$ cat src/rtl/afe_serial_cfg.sv
// afe_serial_cfg: 3-wire serial register writer for CCD AFE chips.
// Snapshots a register bank on a start edge and shifts it out on SL/SCK/SDATA.
//
// Ports:
//   sys_clk, sys_rst    clock, synchronous active-high reset
//   cfg_start           rising edge starts a configuration pass
//   reg_data, reg_mask  register bank and per-register write enables
//   busy, done          pass in progress / one-cycle completion pulse
//   SCK, SDATA, SL      AFE serial pins (SCK idle low, SL active low)
module afe_serial_cfg #(
    parameter int ADDR_W    = 3,
    parameter int DATA_W    = 12,
    parameter int NUM_REGS  = 4,
    parameter int CLK_DIV   = 2,
    parameter int CONT_MODE = 1,
    parameter int LSB_FIRST = 1
) (
    input  logic                         sys_clk,
    input  logic                         sys_rst,
    input  logic                         cfg_start,
    input  logic [NUM_REGS*DATA_W-1:0]   reg_data,
    input  logic [NUM_REGS-1:0]          reg_mask,
    output logic                         busy,
    output logic                         done,
    output logic                         SCK,
    output logic                         SDATA,
    output logic                         SL
);

    localparam int BANK_W = NUM_REGS * DATA_W;
    localparam int FW     = ADDR_W + BANK_W;
    localparam int BW     = $clog2(FW + 1);
    localparam int CW     = $clog2(2 * CLK_DIV + 1);
    localparam int IW     = (NUM_REGS > 1) ? $clog2(NUM_REGS) : 1;

    localparam logic [BW-1:0] N_LEN = (CONT_MODE != 0) ? BW'(FW) : BW'(ADDR_W + DATA_W);
    localparam logic [CW-1:0] PH_LAST  = CW'(CLK_DIV - 1);
    localparam logic [CW-1:0] GAP_LAST = CW'(2 * CLK_DIV - 1);

    typedef enum logic [2:0] {
        S_IDLE, S_SETUP, S_SHIFT, S_HOLD, S_GAP, S_FINISH
    } state_t;

    // Frame laid out in transmit order: bit 0 goes out first.
    function automatic logic [FW-1:0] frame_of(input logic [BANK_W-1:0] bank,
                                               input logic [IW-1:0] idx);
        logic [FW-1:0]     f;
        logic [ADDR_W-1:0] a;
        logic [DATA_W-1:0] v;
        f = '0;
        a = (CONT_MODE != 0) ? '0 : ADDR_W'(idx);
        for (int j = 0; j < ADDR_W; j++)
            f[j] = (LSB_FIRST != 0) ? a[j] : a[ADDR_W-1-j];
        if (CONT_MODE != 0) begin
            for (int r = 0; r < NUM_REGS; r++) begin
                v = bank[r*DATA_W +: DATA_W];
                for (int j = 0; j < DATA_W; j++)
                    f[ADDR_W+r*DATA_W+j] = (LSB_FIRST != 0) ? v[j] : v[DATA_W-1-j];
            end
        end else begin
            v = bank[idx*DATA_W +: DATA_W];
            for (int j = 0; j < DATA_W; j++)
                f[ADDR_W+j] = (LSB_FIRST != 0) ? v[j] : v[DATA_W-1-j];
        end
        return f;
    endfunction

    function automatic logic [IW-1:0] low_idx(input logic [NUM_REGS-1:0] m);
        logic [IW-1:0] r;
        r = '0;
        for (int i = NUM_REGS - 1; i >= 0; i--)
            if (m[i]) r = IW'(i);
        return r;
    endfunction

    state_t                state_q, state_d;
    logic [CW-1:0]         cnt_q, cnt_d;
    logic                  hi_q, hi_d;
    logic [BW-1:0]         bits_q, bits_d;
    logic [FW-1:0]         sh_q, sh_d;
    logic [BANK_W-1:0]     bank_q, bank_d;
    logic [NUM_REGS-1:0]   pend_q, pend_d;
    logic                  start_q;
    logic                  sl_q, sl_d;
    logic                  sck_q, sck_d;
    logic                  sdata_q, sdata_d;
    logic                  busy_q, busy_d;
    logic                  done_q, done_d;

    logic                  start_edge;
    logic [BANK_W-1:0]     src_bank;
    logic [NUM_REGS-1:0]   src_pend;
    logic [IW-1:0]         nxt_idx;
    logic [FW-1:0]         nxt_frame;
    logic [NUM_REGS-1:0]   nxt_pend;

    assign start_edge = cfg_start & ~start_q;

    // Next frame source: live inputs when starting, snapshot between frames.
    always_comb begin
        src_bank  = (state_q == S_IDLE) ? reg_data : bank_q;
        src_pend  = '0;
        if (CONT_MODE == 0)
            src_pend = (state_q == S_IDLE) ? reg_mask : pend_q;
        nxt_idx   = low_idx(src_pend);
        nxt_frame = frame_of(src_bank, nxt_idx);
        nxt_pend  = src_pend & ~(NUM_REGS'(1) << nxt_idx);
    end

    always_comb begin
        state_d = state_q;
        cnt_d   = cnt_q;
        hi_d    = hi_q;
        bits_d  = bits_q;
        sh_d    = sh_q;
        bank_d  = bank_q;
        pend_d  = pend_q;
        sl_d    = sl_q;
        sck_d   = sck_q;
        sdata_d = sdata_q;
        busy_d  = busy_q;
        done_d  = 1'b0;
        unique case (state_q)
            S_IDLE: begin
                if (start_edge) begin
                    bank_d = reg_data;
                    busy_d = 1'b1;
                    if (CONT_MODE != 0 || reg_mask != '0) begin
                        state_d = S_SETUP;
                        cnt_d   = '0;
                        hi_d    = 1'b0;
                        sl_d    = 1'b0;
                        sck_d   = 1'b0;
                        sh_d    = nxt_frame;
                        sdata_d = nxt_frame[0];
                        bits_d  = N_LEN;
                        pend_d  = nxt_pend;
                    end else begin
                        // Nothing to send: one busy cycle, then finish.
                        state_d = S_GAP;
                        cnt_d   = GAP_LAST;
                        pend_d  = '0;
                    end
                end
            end
            S_SETUP: begin
                cnt_d = cnt_q + CW'(1);
                if (cnt_q == PH_LAST) begin
                    state_d = S_SHIFT;
                    cnt_d   = '0;
                    hi_d    = 1'b0;
                end
            end
            S_SHIFT: begin
                cnt_d = cnt_q + CW'(1);
                if (cnt_q == PH_LAST) begin
                    cnt_d = '0;
                    if (!hi_q) begin
                        hi_d  = 1'b1;
                        sck_d = 1'b1;
                    end else if (bits_q == BW'(1)) begin
                        state_d = S_HOLD;
                        hi_d    = 1'b0;
                        sck_d   = 1'b0;
                    end else begin
                        hi_d    = 1'b0;
                        sck_d   = 1'b0;
                        sh_d    = sh_q >> 1;
                        sdata_d = sh_q[1];
                        bits_d  = bits_q - BW'(1);
                    end
                end
            end
            S_HOLD: begin
                cnt_d = cnt_q + CW'(1);
                if (cnt_q == PH_LAST) begin
                    cnt_d   = '0;
                    sl_d    = 1'b1;
                    sdata_d = 1'b0;
                    if (pend_q != '0) begin
                        state_d = S_GAP;
                    end else begin
                        state_d = S_FINISH;
                        busy_d  = 1'b0;
                        done_d  = 1'b1;
                    end
                end
            end
            S_GAP: begin
                cnt_d = cnt_q + CW'(1);
                if (cnt_q == GAP_LAST) begin
                    cnt_d = '0;
                    if (pend_q == '0) begin
                        state_d = S_FINISH;
                        busy_d  = 1'b0;
                        done_d  = 1'b1;
                    end else begin
                        state_d = S_SETUP;
                        hi_d    = 1'b0;
                        sl_d    = 1'b0;
                        sh_d    = nxt_frame;
                        sdata_d = nxt_frame[0];
                        bits_d  = N_LEN;
                        pend_d  = nxt_pend;
                    end
                end
            end
            S_FINISH: begin
                state_d = S_IDLE;
            end
            default: begin
                state_d = S_IDLE;
            end
        endcase
    end

    // Start input is sampled even in reset so a level held high is not an edge.
    always_ff @(posedge sys_clk) begin
        start_q <= cfg_start;
        if (sys_rst) begin
            state_q <= S_IDLE;
            cnt_q   <= '0;
            hi_q    <= 1'b0;
            bits_q  <= '0;
            sh_q    <= '0;
            bank_q  <= '0;
            pend_q  <= '0;
            sl_q    <= 1'b1;
            sck_q   <= 1'b0;
            sdata_q <= 1'b0;
            busy_q  <= 1'b0;
            done_q  <= 1'b0;
        end else begin
            state_q <= state_d;
            cnt_q   <= cnt_d;
            hi_q    <= hi_d;
            bits_q  <= bits_d;
            sh_q    <= sh_d;
            bank_q  <= bank_d;
            pend_q  <= pend_d;
            sl_q    <= sl_d;
            sck_q   <= sck_d;
            sdata_q <= sdata_d;
            busy_q  <= busy_d;
            done_q  <= done_d;
        end
    end

    assign busy  = busy_q;
    assign done  = done_q;
    assign SCK   = sck_q;
    assign SDATA = sdata_q;
    assign SL    = sl_q;

endmodule

$ cat config.mk
export PLATFORM = ihp-sg13g2
export DESIGN_NAME = afe_serial_cfg
export DESIGN_NICKNAME = d
export VERILOG_FILES = /design/src/rtl/afe_serial_cfg.sv
export SDC_FILE = /design/constraint.sdc
export NUM_CORES = 1
export LEC_CHECK = 0
export BUFFER_PORTS_ARGS = -buffer_cell sg13g2_buf_2
export CAP_MARGIN = 20
export CELL_PAD_IN_SITES_DETAIL_PLACEMENT = 0
export CELL_PAD_IN_SITES_GLOBAL_PLACEMENT = 1
export CORE_UTILIZATION = 35
export CTS_CLUSTER_DIAMETER = 200
export DETAILED_ROUTE_END_ITERATION = 16
export PLACE_DENSITY_LB_ADDON = 0.3
export SLEW_MARGIN = 20
export SYNTH_ARGS = -nofsm -noshare
export SYNTH_HDL_FRONTEND = slang
export SYNTH_SLANG_ARGS = --single-unit
$ cat constraint.sdc
create_clock -name sys_clk -period 1.14 [get_ports sys_clk]
set_input_delay 0.171 -clock sys_clk [delete_from_list [all_inputs] [get_ports sys_clk]]
set_output_delay 0.171 -clock sys_clk [all_outputs]
set_load 0.02 [all_outputs]
==> summary.txt, run 1 <==
CLOCKING
----------------------------------------------------------------------------------
Number of buffers on the longest clock path                                      2
H-tree level count                                                               4
CTS clock-pin slew for the worst setup and hold paths                      0.03 ns
Cts bufs inserted                                                               17
Clock sinks                                                                     69
Buffer cell driving the clock tree root                               sg13g2_buf_8
Clock latency at the later pin of the worst-skew pair                      0.29 ns
CTS tree                                                                      done

ROUTING
----------------------------------------------------------------------------------
Total via count in the routed design                                          3580
Routed Wire Length                                                        14.13 mm
Iteration-0 DRC count of the detailed router                                   130
Detail-routed via count per cell                                             5.257
Detailed-routing wirelength on Metal2                                     7.782 mm
Number of remaining DRC errors                                                   0
Length of the first detailed-routing pass in iterations                          5
Wire length per cell after detailed routing                               20.75 um
Routed wl Metal3                                                          6.194 mm
Post-detailed-route count of antenna-violating nets                              0
Wire length on Metal4                                                       151 um

OUTCOME
----------------------------------------------------------------------------------
Violated checks                                                       max-fanout violations
Result of the run                                                     finished with violations

SYNTH
----------------------------------------------------------------------------------
Register bit total from synthesis                                               69
Most numerous cell types in the synthesized netlist                   sg13g2_nand2_1 (106), sg13g2_dfrbpq_1 (69), sg13g2_nor2b_1 (58)
Most instantiated flip-flop cell in the synthesis netlist             sg13g2_dfrbpq_1
Area fraction of the dominant cell type after synthesis                     43.61%
Cell variety after synth                                                        32
Cells after Synth                                                              487
Cell area after technology mapping                                    0.007751 sq mm
Synthesized area divided by synthesized cell count                     15.92 sq um
Leading cell types by total area after synthesis                      sg13g2_dfrbpq_1 (44%), sg13g2_mux2_1 (12%), sg13g2_nand2_1 (9.9%), sg13g2_nor2b_1 (6.8%), sg13g2_a21oi_1 (6.4%)
Most instantiated library cell after synthesis                        sg13g2_nand2_1
Leading area contributor after synthesis                              sg13g2_dfrbpq_1
Sequential fraction of the synthesis area                                   43.61%
YS warnings                                                                      1

FLOORPLANNING
----------------------------------------------------------------------------------
Core Rows                                                                       38
Tap cells                                                                        0
Area of the die                                                       0.03379 sq mm
Number of placed I/O pins                                                       60
Initial standard-cell utilization of the core                               36.38%
Floorplan core area                                                   0.02130 sq mm
Horizontal die dimension                                                  183.8 um
Die height                                                                183.8 um

STA
----------------------------------------------------------------------------------
Ratio of final minimum period to clock period                               96.03%
RSZ-0062 raised after global routing                                           yes
Achievable frequency                                                     913.5 MHz
Total negative setup slack                                                    0 ns
Setup skew after layout                                                0.004754 ns
Setup violators final                                                            0
Max-slew violation total from the final report                                   0
Tmin final                                                                1.095 ns
Max-fanout violation count                                                       1
Final-report hold violation count                                                0
Actual transition at the worst max-transition pin                        0.2676 ns
Max-slew headroom                                                           89.33%

FLOW RUN
----------------------------------------------------------------------------------
Max Cap Viol                                                                     0

PLACED DESIGN
----------------------------------------------------------------------------------
Placed Area                                                           0.008927 sq mm
Global placer's final weighted congestion                                   0.4887
Final HPWL DP                                                             10.97 mm
Count of buffers from port buffering                                            55

POWER
----------------------------------------------------------------------------------
Combinational fraction of design power                                        9.1%
Cell internal pwr                                                         5.902 mW
Share of power burned in the clock network                                   42.2%
Switching power summed over all nets                                      1.223 mW
Sw Ratio                                                                    17.17%
Max VDD drop                                                              13.19 mV
Proportion of power drawn by flip-flops and latches                          48.7%
Leak pwr                                                                  764.6 nW
Power density relative to cell area                                   719.2 mW/mm^2

GRT
----------------------------------------------------------------------------------
Aggregate global routing overflow                                                0
Wire length of the first global-routing pass                              22.77 mm
Combined global-route utilization of all metal layers                       5.823%
Number of global-route vias before repair                                     3819
Antenna violations before repair                                                 0
Largest net degree at the start of global routing                               17

FINISH
----------------------------------------------------------------------------------
Fill cell count                                                               1316
Final design area excluding fillers                                   0.009908 sq mm
Synth-to-Final Area Change                                                  27.83%
Antenna diodes                                                                   0
Share of final-layout standard cells stronger than drive strength 1         16.89%
Total number of nets in the final design                                       727

WORST SETUP PATH
----------------------------------------------------------------------------------
Cell occurring most often along the worst timing path                 sg13g2_buf_8
Critical path startpoint category                                             flop
Kind of end point of the critical path                                        flop
Arrival time of data at the critical path endpoint                         1.27 ns
Crit-path max cell delay                                                   0.18 ns
Crit-path leading delay family                                        simple AND/OR/NAND/NOR gates
Sequence of cells on the critical path                                nor4_2, nand3b_1, a21oi_2, buf_8, buf_8, mux2_1
WP buf/inv                                                                       2
Critical path required time                                                1.31 ns
Cell with the biggest individual delay on the critical path           sg13g2_dfrbpq_2
Maximum fanout count along the critical path                                     8
WS Path Type                                                            reg -> reg

WORST HOLD PATH
----------------------------------------------------------------------------------
Worst min path class                                                     in -> reg

## metrics by stage
| stage | utilization [%] | std cells | power [mW] | hold slack [ns] | setup WS [ns] |
|---|---|---|---|---|---|
| final | 46.51 | 681 | 7.126 | 0.1041 | 0.04530 |
| after global routing | 46.51 | 681 | 7.385 | 0.09158 | -0.02154 |
| after CTS | 45.78 | 674 | 7.171 | 0.08669 | 0.008418 |
| after detailed placement | 41.90 | 645 | 4.116 | 0.2769 | 0.01485 |
| after global placement | 41.90 | 645 | 4.107 | 0.2769 | 0.008242 |
| after floorplan | - | 555 | 3.943 | 0.2032 | -0.07810 |
## final timing paths
| kind | end | slack, ns | depth (start not counted) | startpoint |
|---|---|---|---|---|
| hold / removal | sh_q[50] | 0.10 | 4 | reg_data[47] |
| setup / recovery | sh_q[23] | 0.05 | 6 | bits_q[1] |
| setup reg to reg | sh_q[23] | 0.05 | 6 | bits_q[1] |
| hold reg to reg | SCK | 0.32 | 2 | SCK |
## flip-flops by register name, indices dropped and copies added (netlist names)
register	count
sh_q	50
hi_q	1
done	1
bits_q	6
SL	1
state_q	3
cnt_q	3
SCK	1
busy	1
SDATA	1
start_q	1
## worst reg2reg max path, stage delays in order (launching register included)
cell and delay (ns):
sg13g2_dfrbpq_2 0.18, sg13g2_nor4_2 0.14, sg13g2_nand3b_1 0.14, sg13g2_a21oi_2 0.15, sg13g2_buf_8 0.12, sg13g2_buf_8 0.09
sg13g2_mux2_1 0.16
## power by group through the flow
stage	registers, mW	logic, mW	clock network [mW]
floorplan	3.48	0.460	0
global placement	3.49	0.614	0
global route	3.48	0.717	3.19
finish	3.47	0.650	3.01
detailed placement	3.50	0.620	0
CTS	3.47	0.627	3.08
## per-layer routing
metal	global-route usage, %	part of all wire, %	vias to the layer above
Metal3	9.369	44	34
Metal5	0	0.014	-
Metal1	-	-	2010
Metal4	0	1.1	2
Metal2	14.45	55	1534
## final cells by class
type / instances / area, sq um / area share, %
Timing Repair Buffer: 145 / 1421 / 14.34
Inverter: 11 / 65.32 / 0.6592
Clock buffer: 17 / 749.3 / 7.563
Multi-Input combinational cell: 359 / 3718 / 37.52
Tie cell: 69 / 500.8 / 5.054
Sequential cell: 69 / 3395 / 34.26
Clock inverter: 11 / 59.88 / 0.6043
## kinds of logic after synthesis
| kind of cell | Yosys count | synth area share, % |
|---|---|---|
| xor+xnor | 2 | 0.3745 |
| mux | 51 | 11.94 |
| other cells | 1 | 0.09363 |
| flops | 69 | 43.61 |
| simple gates | 224 | 24.49 |
| compound gates | 82 | 10.79 |
| buf+inv | 58 | 8.708 |
## what timing repair did
action / in CTS / in global routing
setup buffers: 0 / 7
endpoints found under the hold margin: 1 / 0
hold buffers: 1 / 0
gates cloned: 0 / 0
pin swaps: 1 / 5
gates resized for setup: 0 / 21
setup endpoints to repair: 3 / 57
## cells in the final DEF, fill, tap and decap left out, drive strengths merged
| master | synthesis | routed |
|---|---|---|
| buf | 47 | 161 |
| nand2 | 106 | 106 |
| tiehi | 1 | 69 |
| dfrbpq | 69 | 69 |
| nor2b | 58 | 58 |
| a21oi | 56 | 56 |
| mux2 | 51 | 51 |
| inv | 11 | 22 |
| a221oi | 12 | 12 |
| nor2 | 10 | 10 |
| nand3 | 9 | 9 |
| o21ai | 8 | 8 |
| nor3 | 8 | 8 |
| nor4 | 7 | 7 |
| a21o | 6 | 6 |
| nand4 | 6 | 6 |
| nand2b | 5 | 5 |
| or2 | 4 | 4 |
| and2 | 4 | 4 |
| nand3b | 3 | 3 |
| xnor2 | 2 | 2 |
| and3 | 2 | 2 |
| or4 | 1 | 1 |
| and4 | 1 | 1 |
| dlygate4sd3 | 0 | 1 |
Note: power is estimated with default switching activity, not from simulation.
==> inputs of run 2 (changes only) <==
--- a/config.mk
+++ b/config.mk
@@ -12,7 +12,9 @@
 export CORE_UTILIZATION = 35
 export CTS_CLUSTER_DIAMETER = 200
 export DETAILED_ROUTE_END_ITERATION = 16
+export GPL_TIMING_DRIVEN = 0
 export PLACE_DENSITY_LB_ADDON = 0.3
+export SETUP_SLACK_MARGIN = 0.3
 export SLEW_MARGIN = 20
 export SYNTH_ARGS = -nofsm -noshare
 export SYNTH_HDL_FRONTEND = slang
==> summary.txt, run 2 (same netlist as run 1, synthesis figures left out) <==
GRT
----------------------------------------------------------------------------------
Number of global-route vias before repair                                     4136   +8.3%
Wire length of the first global-routing pass                              26.01 mm   +14%
Antenna violations before repair                                                 0   unchanged
Combined global-route utilization of all metal layers                       6.816%   +0.99 points
Aggregate global routing overflow                                                0   unchanged
Largest net degree at the start of global routing                               17   unchanged

FINISH
----------------------------------------------------------------------------------
Total number of nets in the final design                                       757   +4.1%
Max reg flops                                                                   50   unchanged
Antenna diodes                                                                   0   unchanged
Most common cell after layout, fill and taps aside                    sg13g2_nand2_1
Finished Core Util                                                          52.56%   +6.1 points
Synth-to-Final Area Change                                                  44.48%
Final design area excluding fillers                                   0.01120 sq mm   +13%
Register with the highest flop count                                          sh_q
Largest registers in the final layout                                 sh_q: 50 flops, bits_q: 6 flops
Share of final-layout standard cells stronger than drive strength 1         23.63%   +6.7 points
Most used cells in the layout excluding fill and tap cells            sg13g2_nand2_1 (103), sg13g2_buf_2 (72), sg13g2_tiehi (69)

WORST SETUP PATH
----------------------------------------------------------------------------------
Kind of end point of the critical path                                        flop
Critical path required time                                                1.31 ns   about the same
Arrival time of data at the critical path endpoint                         1.40 ns   +0.13 ns
WS Path Type                                                            reg -> reg
Crit-path leading delay family                                        buffers and inverters
WP buf/inv                                                                       4   +2
Maximum fanout count along the critical path                                     8   unchanged
Critical path startpoint category                                             flop
Cell with the biggest individual delay on the critical path           sg13g2_nor4_2
Slack of the worst reg-to-reg path                                        -0.09 ns   -0.13 ns
Sequence of cells on the critical path                                or2_1, buf_8, nor4_2, a21oi_2, buf_8, buf_16, buf_16, mux2_1
Crit-path max cell delay                                                   0.19 ns   about the same

STA
----------------------------------------------------------------------------------
Max-slew headroom                                                           87.21%   -2.1 points
Achievable frequency                                                     813.9 MHz   -11%
Tmin final                                                                1.229 ns   +0.1339 ns
Ratio of final minimum period to clock period                               107.8%   +12 points
Final-report hold violation count                                                0   unchanged
Actual transition at the worst max-transition pin                        0.3207 ns   +0.05304 ns
Setup violators final                                                           53   +53
Max-slew violation total from the final report                                   0   unchanged
Max-fanout violation count                                                       1   unchanged
Setup ws final                                                         -0.08863 ns   -0.1339 ns
Setup skew after layout                                                0.007621 ns   +0.002867 ns
RSZ-0062 raised after global routing                                           yes

POWER
----------------------------------------------------------------------------------
Share of power burned in the clock network                                   40.7%   -1.5 points
Cell internal pwr                                                         6.102 mW   +3.4%
Max VDD drop                                                              11.03 mV   -16%
Leak pwr                                                                  726.7 nW   -5.0%
Combinational fraction of design power                                       12.4%   +3.3 points
Proportion of power drawn by flip-flops and latches                          46.9%   -1.8 points
Total power of the final layout                                           7.398 mW   +3.8%
Sw Ratio                                                                    17.50%   +0.34 points
Power density relative to cell area                                   660.6 mW/mm^2   -8.1%
Switching power summed over all nets                                      1.295 mW   +5.8%

PLACED DESIGN
----------------------------------------------------------------------------------
Setup Slack @ Placement                                                 -0.6147 ns   -0.6296 ns
Global placer's final weighted congestion                                   0.5050   +3.3%
Placed Area                                                           0.009094 sq mm   +1.9%
Count of buffers from port buffering                                            54   -1.8%
Final HPWL DP                                                             12.01 mm   +9.4%

FLOORPLANNING
----------------------------------------------------------------------------------
Initial standard-cell utilization of the core                               36.38%   unchanged
Tap cells                                                                        0   unchanged
Horizontal die dimension                                                  183.8 um   unchanged
Area of the die                                                       0.03379 sq mm   unchanged
Die height                                                                183.8 um   unchanged
Core Rows                                                                       38   unchanged
Floorplan core area                                                   0.02130 sq mm   unchanged
Number of placed I/O pins                                                       60   unchanged

ROUTING
----------------------------------------------------------------------------------
Post-detailed-route count of antenna-violating nets                              0   unchanged
Iteration-0 DRC count of the detailed router                                   168   +29%
Total via count in the routed design                                          3893   +8.7%
Length of the first detailed-routing pass in iterations                          4   -1
Routed Wire Length                                                        16.73 mm   +18%
Detail-routed via count per cell                                             5.475   +4.2%
Wire length per cell after detailed routing                               23.53 um   +13%
Number of remaining DRC errors                                                   0   unchanged

CLOCKING
----------------------------------------------------------------------------------
H-tree level count                                                               4   unchanged
Clock latency at the later pin of the worst-skew pair                      0.30 ns   about the same
Number of buffers on the longest clock path                                      2   unchanged
CTS clock-pin slew for the worst setup and hold paths                      0.03 ns   about the same
Clock sinks                                                                     69   unchanged
Buffer cell driving the clock tree root                               sg13g2_buf_8
Cts bufs inserted                                                               17   unchanged
CTS tree                                                                      done

WORST HOLD PATH
----------------------------------------------------------------------------------
Worst min path class                                                     in -> reg

OUTCOME
----------------------------------------------------------------------------------
Result of the run                                                     finished with violations
Violated checks                                                       max-fanout violations, negative setup slack

FLOW RUN
----------------------------------------------------------------------------------
Max Cap Viol                                                                     0   unchanged

## run 2: cell count changes in the layout (fill, tap and decap cells not counted), sizes merged
| cell | before | now |
|---|---|---|
| buf | 161 | 191 |
## run 2: metal layers
layer	GRT usage (%)	share of wire (%)	routed length [um]	vias to the layer above
Metal5	0	0	0	-
Metal2	16.81	54	8968	1729
Metal1	-	-	-	2075
Metal3	10.93	44	7309	89
Metal4	0.1461	2.7	449	0
## run 2: path summary, 6_finish.rpt
kind	from	to	cells after the start
hold reg to reg	SCK	SCK	2
setup reg to reg	state_q[2]	sh_q[10]	8
setup / recovery	state_q[2]	sh_q[10]	8
hold / removal	reg_data[47]	sh_q[50]	4
## run 2: worst register-to-register path, stage by stage, from the launching register on
cell,delay [ns]
sg13g2_dfrbpq_2,0.18
sg13g2_or2_1,0.12
sg13g2_buf_8,0.08
sg13g2_nor4_2,0.19
sg13g2_a21oi_2,0.11
sg13g2_buf_8,0.13
sg13g2_buf_16,0.09
sg13g2_buf_16,0.08
sg13g2_mux2_1,0.13
## run 2: through the flow
step | setup TNS (ns) | std cells | hold WS (ns)
4_1_cts | -2.947 | 699 | 0.09075
3_3_place_gp | -11.92 | 609 | 0.2756
2_1_floorplan | -3.117 | 555 | 0.2032
5_1_grt | -5.762 | 711 | 0.08476
3_5_place_dp | -32.01 | 644 | 0.2746
6_report | -3.746 | 711 | 0.1059
## run 2: timing repair
item,in CTS,in global routing
endpoints found under the hold margin,1,0
setup buffers,26,12
setup endpoints to repair,68,69
gates resized for setup,109,17
pin swaps,23,14
hold buffers,1,0
## run 2: cell type report
| class | instances | area, sq um |
|---|---|---|
| clock inverters | 11 | 59.88 |
| inverters | 11 | 78.02 |
| clock buffers | 17 | 749.3 |
| tie cells | 69 | 500.8 |
| flip-flops and latches | 69 | 3391 |
| multi-input cells | 359 | 3765 |
| plain buffers | 47 | 827.4 |
| fillers | 1185 | 10110 |
| repair buffers | 128 | 1827 |
## run 2: power by group through the flow
| stage | combinational, mW | clock, mW | sequential [mW] |
|---|---|---|---|
| 4_1_cts | 0.874 | 3.08 | 3.47 |
| 2_1_floorplan | 0.477 | 0 | 3.48 |
| 3_3_place_gp | 0.631 | 0 | 3.49 |
| 6_report | 0.919 | 3.01 | 3.47 |
| 3_5_place_dp | 0.664 | 0 | 3.49 |
| 5_1_grt | 0.988 | 3.19 | 3.47 |
==> inputs of run 3 (changes only) <==
--- a/config.mk
+++ b/config.mk
@@ -15,6 +15,7 @@
 export GPL_TIMING_DRIVEN = 0
 export PLACE_DENSITY_LB_ADDON = 0.3
 export SETUP_SLACK_MARGIN = 0.3
+export SKIP_CTS_REPAIR_TIMING = 1
 export SLEW_MARGIN = 20
 export SYNTH_ARGS = -nofsm -noshare
 export SYNTH_HDL_FRONTEND = slang
==> summary.txt, run 3 (same netlist as run 1, synthesis figures left out) <==
FINISH
----------------------------------------------------------------------------------
Max reg flops                                                                   50   unchanged
Area taken by flip-flops and latches                                  0.003391 sq mm   unchanged
Final design area excluding fillers                                   0.01071 sq mm   -4.3%
Final standard cell count with taps included and fillers excluded              702   -1.3%
Synth-to-Final Area Change                                                  38.20%
Area of the multi-input gates                                         0.003794 sq mm   +0.77%
Fill cell count                                                               1242   +4.8%
Most common cell after layout, fill and taps aside                    sg13g2_nand2_1
Register with the highest flop count                                          sh_q
Share of final-layout standard cells stronger than drive strength 1         22.22%   -1.4 points
Most used cells in the layout excluding fill and tap cells            sg13g2_nand2_1 (102), sg13g2_tiehi (69), sg13g2_buf_2 (68)
Largest registers in the final layout                                 sh_q: 50 flops, bits_q: 6 flops
Antenna diodes                                                                   0   unchanged
Total number of nets in the final design                                       748   -1.2%

POWER
----------------------------------------------------------------------------------
Max VDD drop                                                              20.07 mV   +82%
Sw Ratio                                                                    17.39%   -0.11 points
Switching power summed over all nets                                      1.268 mW   -2.0%
Share of power burned in the clock network                                   41.2%   +0.5 points
Cell internal pwr                                                         6.026 mW   -1.3%
Power density relative to cell area                                   681.0 mW/mm^2   +3.1%
Total power of the final layout                                           7.295 mW   -1.4%
Combinational fraction of design power                                       11.2%   -1.2 points
Leak pwr                                                                  736.9 nW   +1.4%
Proportion of power drawn by flip-flops and latches                          47.6%   +0.7 points

GRT
----------------------------------------------------------------------------------
Combined global-route utilization of all metal layers                       6.443%   -0.37 points
Number of global-route vias before repair                                     3977   -3.8%
Wire length of the first global-routing pass                              24.65 mm   -5.2%
Aggregate global routing overflow                                                0   unchanged
Antenna violations before repair                                                 0   unchanged
Largest net degree at the start of global routing                               17   unchanged

PLACED DESIGN
----------------------------------------------------------------------------------
Count of buffers from port buffering                                            54   unchanged
Global placer's final weighted congestion                                   0.5050   unchanged
Cells after DPL                                                                644   unchanged
Placed Area                                                           0.009094 sq mm   unchanged
Final HPWL DP                                                             12.01 mm   unchanged
Setup Slack @ Placement                                                 -0.6147 ns   unchanged

CLOCKING
----------------------------------------------------------------------------------
CTS clock-pin slew for the worst setup and hold paths                      0.03 ns   about the same
Number of buffers on the longest clock path                                      2   unchanged
Cts bufs inserted                                                               17   unchanged
Clock latency at the later pin of the worst-skew pair                      0.30 ns   about the same
Clock sinks                                                                     69   unchanged
Buffer cell driving the clock tree root                               sg13g2_buf_8
H-tree level count                                                               4   unchanged
CTS tree                                                                      done

STA
----------------------------------------------------------------------------------
RSZ-0062 raised after global routing                                           yes
Setup ws final                                                         -0.09746 ns   -0.008837 ns
Max-slew violation total from the final report                                   0   unchanged
Max-fanout violation count                                                       1   unchanged
Setup skew after layout                                                0.006595 ns   -0.001026 ns
Final-report hold violation count                                                0   unchanged
Achievable frequency                                                     808.1 MHz   -0.71%
Setup violators final                                                           53   unchanged
Ratio of final minimum period to clock period                               108.5%   +0.78 points
Tmin final                                                                1.237 ns   +0.008837 ns
Actual transition at the worst max-transition pin                        0.2132 ns   -0.1074 ns
Max-slew headroom                                                           91.50%   +4.3 points

WORST SETUP PATH
----------------------------------------------------------------------------------
Maximum fanout count along the critical path                                     8   unchanged
End of the worst register-to-register path                                sh_q[10]
Cell occurring most often along the worst timing path                 sg13g2_buf_16
Number of cells on the worst reg-to-reg path                                     8   unchanged
Cell with the biggest individual delay on the critical path           sg13g2_dfrbpq_2
Arrival time of data at the critical path endpoint                         1.41 ns   about the same
WS Path Type                                                            reg -> reg
Crit-path max cell delay                                                   0.19 ns   about the same
Critical path startpoint category                                             flop
Kind of end point of the critical path                                        flop
Sequence of cells on the critical path                                or2_1, buf_4, nor4_2, a21oi_2, buf_8, buf_16, buf_16, mux2_1
Slack of the worst reg-to-reg path                                         -0.1 ns   about the same
Critical path required time                                                1.31 ns   about the same
Launching point of the worst reg2reg path                               state_q[2]

FLOORPLANNING
----------------------------------------------------------------------------------
Die height                                                                183.8 um   unchanged
Floorplan core area                                                   0.02130 sq mm   unchanged
Initial standard-cell utilization of the core                               36.38%   unchanged
Area of the die                                                       0.03379 sq mm   unchanged
Horizontal die dimension                                                  183.8 um   unchanged
Tap cells                                                                        0   unchanged
Number of placed I/O pins                                                       60   unchanged
Core Rows                                                                       38   unchanged

ROUTING
----------------------------------------------------------------------------------
Number of remaining DRC errors                                                   0   unchanged
Post-detailed-route count of antenna-violating nets                              0   unchanged
Iteration-0 DRC count of the detailed router                                   208   +24%
Total via count in the routed design                                          3808   -2.2%
Detail-routed via count per cell                                             5.425   -0.93%
Length of the first detailed-routing pass in iterations                          4   unchanged
Routed Wire Length                                                        16.17 mm   -3.3%
Wire length per cell after detailed routing                               23.04 um   -2.1%

WORST HOLD PATH
----------------------------------------------------------------------------------
Hold Path Sink                                                            sh_q[50]
Worst min path class                                                     in -> reg
Worst hold path stage count                                                      4   unchanged
Startpoint of the worst hold path                                     reg_data[47]

FLOW RUN
----------------------------------------------------------------------------------
Max Cap Viol                                                                     0   unchanged

OUTCOME
----------------------------------------------------------------------------------
Result of the run                                                     finished with violations
Violated checks                                                       max-fanout violations, negative setup slack

run 3: cell count changes in the layout (fill, tap and decap cells not counted), moves of 4 or more:
| cell | change |
|---|---|
| sg13g2_buf_1 | +7 |
| sg13g2_buf_8 | -11 |
| sg13g2_buf_16 | -8 |
| sg13g2_buf_2 | -4 |
| sg13g2_buf_4 | +7 |
run 3: critical path: cells and delay by family, from the launching register on:
| kind | cells | cell delay, ns |
|---|---|---|
| muxes | 1 | 0.13 |
| buffers and inverters | 4 | 0.38 |
| and+or+nand+nor | 2 | 0.30 |
| DFF | 1 | 0.19 |
| AOI/OAI and AO/OA | 1 | 0.11 |
run 3: through the flow:
step                setup TNS, ns  hold slack [ns]  util, %
finish                     -4.033           0.1063    50.28
CTS                        -30.63         -0.04548    46.48
global placement           -11.92           0.2756    41.49
detailed placement         -32.01           0.2746    42.68
global route               -7.312          0.08474    50.28
floorplan                  -3.117           0.2032        -
run 3: power by group through the flow:
stage | clock network (mW) | registers, mW | logic, mW
final | 3.01 | 3.47 | 0.820
after global routing | 3.19 | 3.48 | 0.888
after CTS | 3.08 | 3.47 | 0.668
after detailed placement | 0 | 3.49 | 0.664
after global placement | 0 | 3.49 | 0.631
after floorplan | 0 | 3.48 | 0.477
run 3: layout make-up:
class	count	area share, %
Buffer	47	6.741
Sequential cell	69	31.66
Timing Repair Buffer	119	13.31
Clock inverter	11	0.5589
Multi-Input combinational cell	359	35.42
Clock buffer	17	6.995
Inverter	11	0.6436
Tie cell	69	4.675
run 3: worst max-delay path by stage:
| stage | from | end | slack [ns] | depth (start not counted) |
|---|---|---|---|---|
| global placement | cnt_q[1] | bits_q[1] | -0.24 | 7 |
| finish | state_q[2] | sh_q[10] | -0.1 | 8 |
| floorplan | cnt_q[1] | bits_q[1] | -0.08 | 7 |
| CTS | cnt_q[0] | sh_q[38] | -0.64 | 9 |
| global route | state_q[2] | sh_q[10] | -0.16 | 8 |
| detailed placement | cnt_q[0] | sh_q[38] | -0.61 | 9 |
run 3: routing by layer:
| metal | up-vias | wire length [um] | GRT usage (%) |
|---|---|---|---|
| Metal1 | 2047 | - | - |
| Metal2 | 1679 | 8587 | 15.70 |
| Metal3 | 82 | 7105 | 10.53 |
| Metal4 | 0 | 480 | 0.07969 |
| Metal5 | - | 0 | 0 |
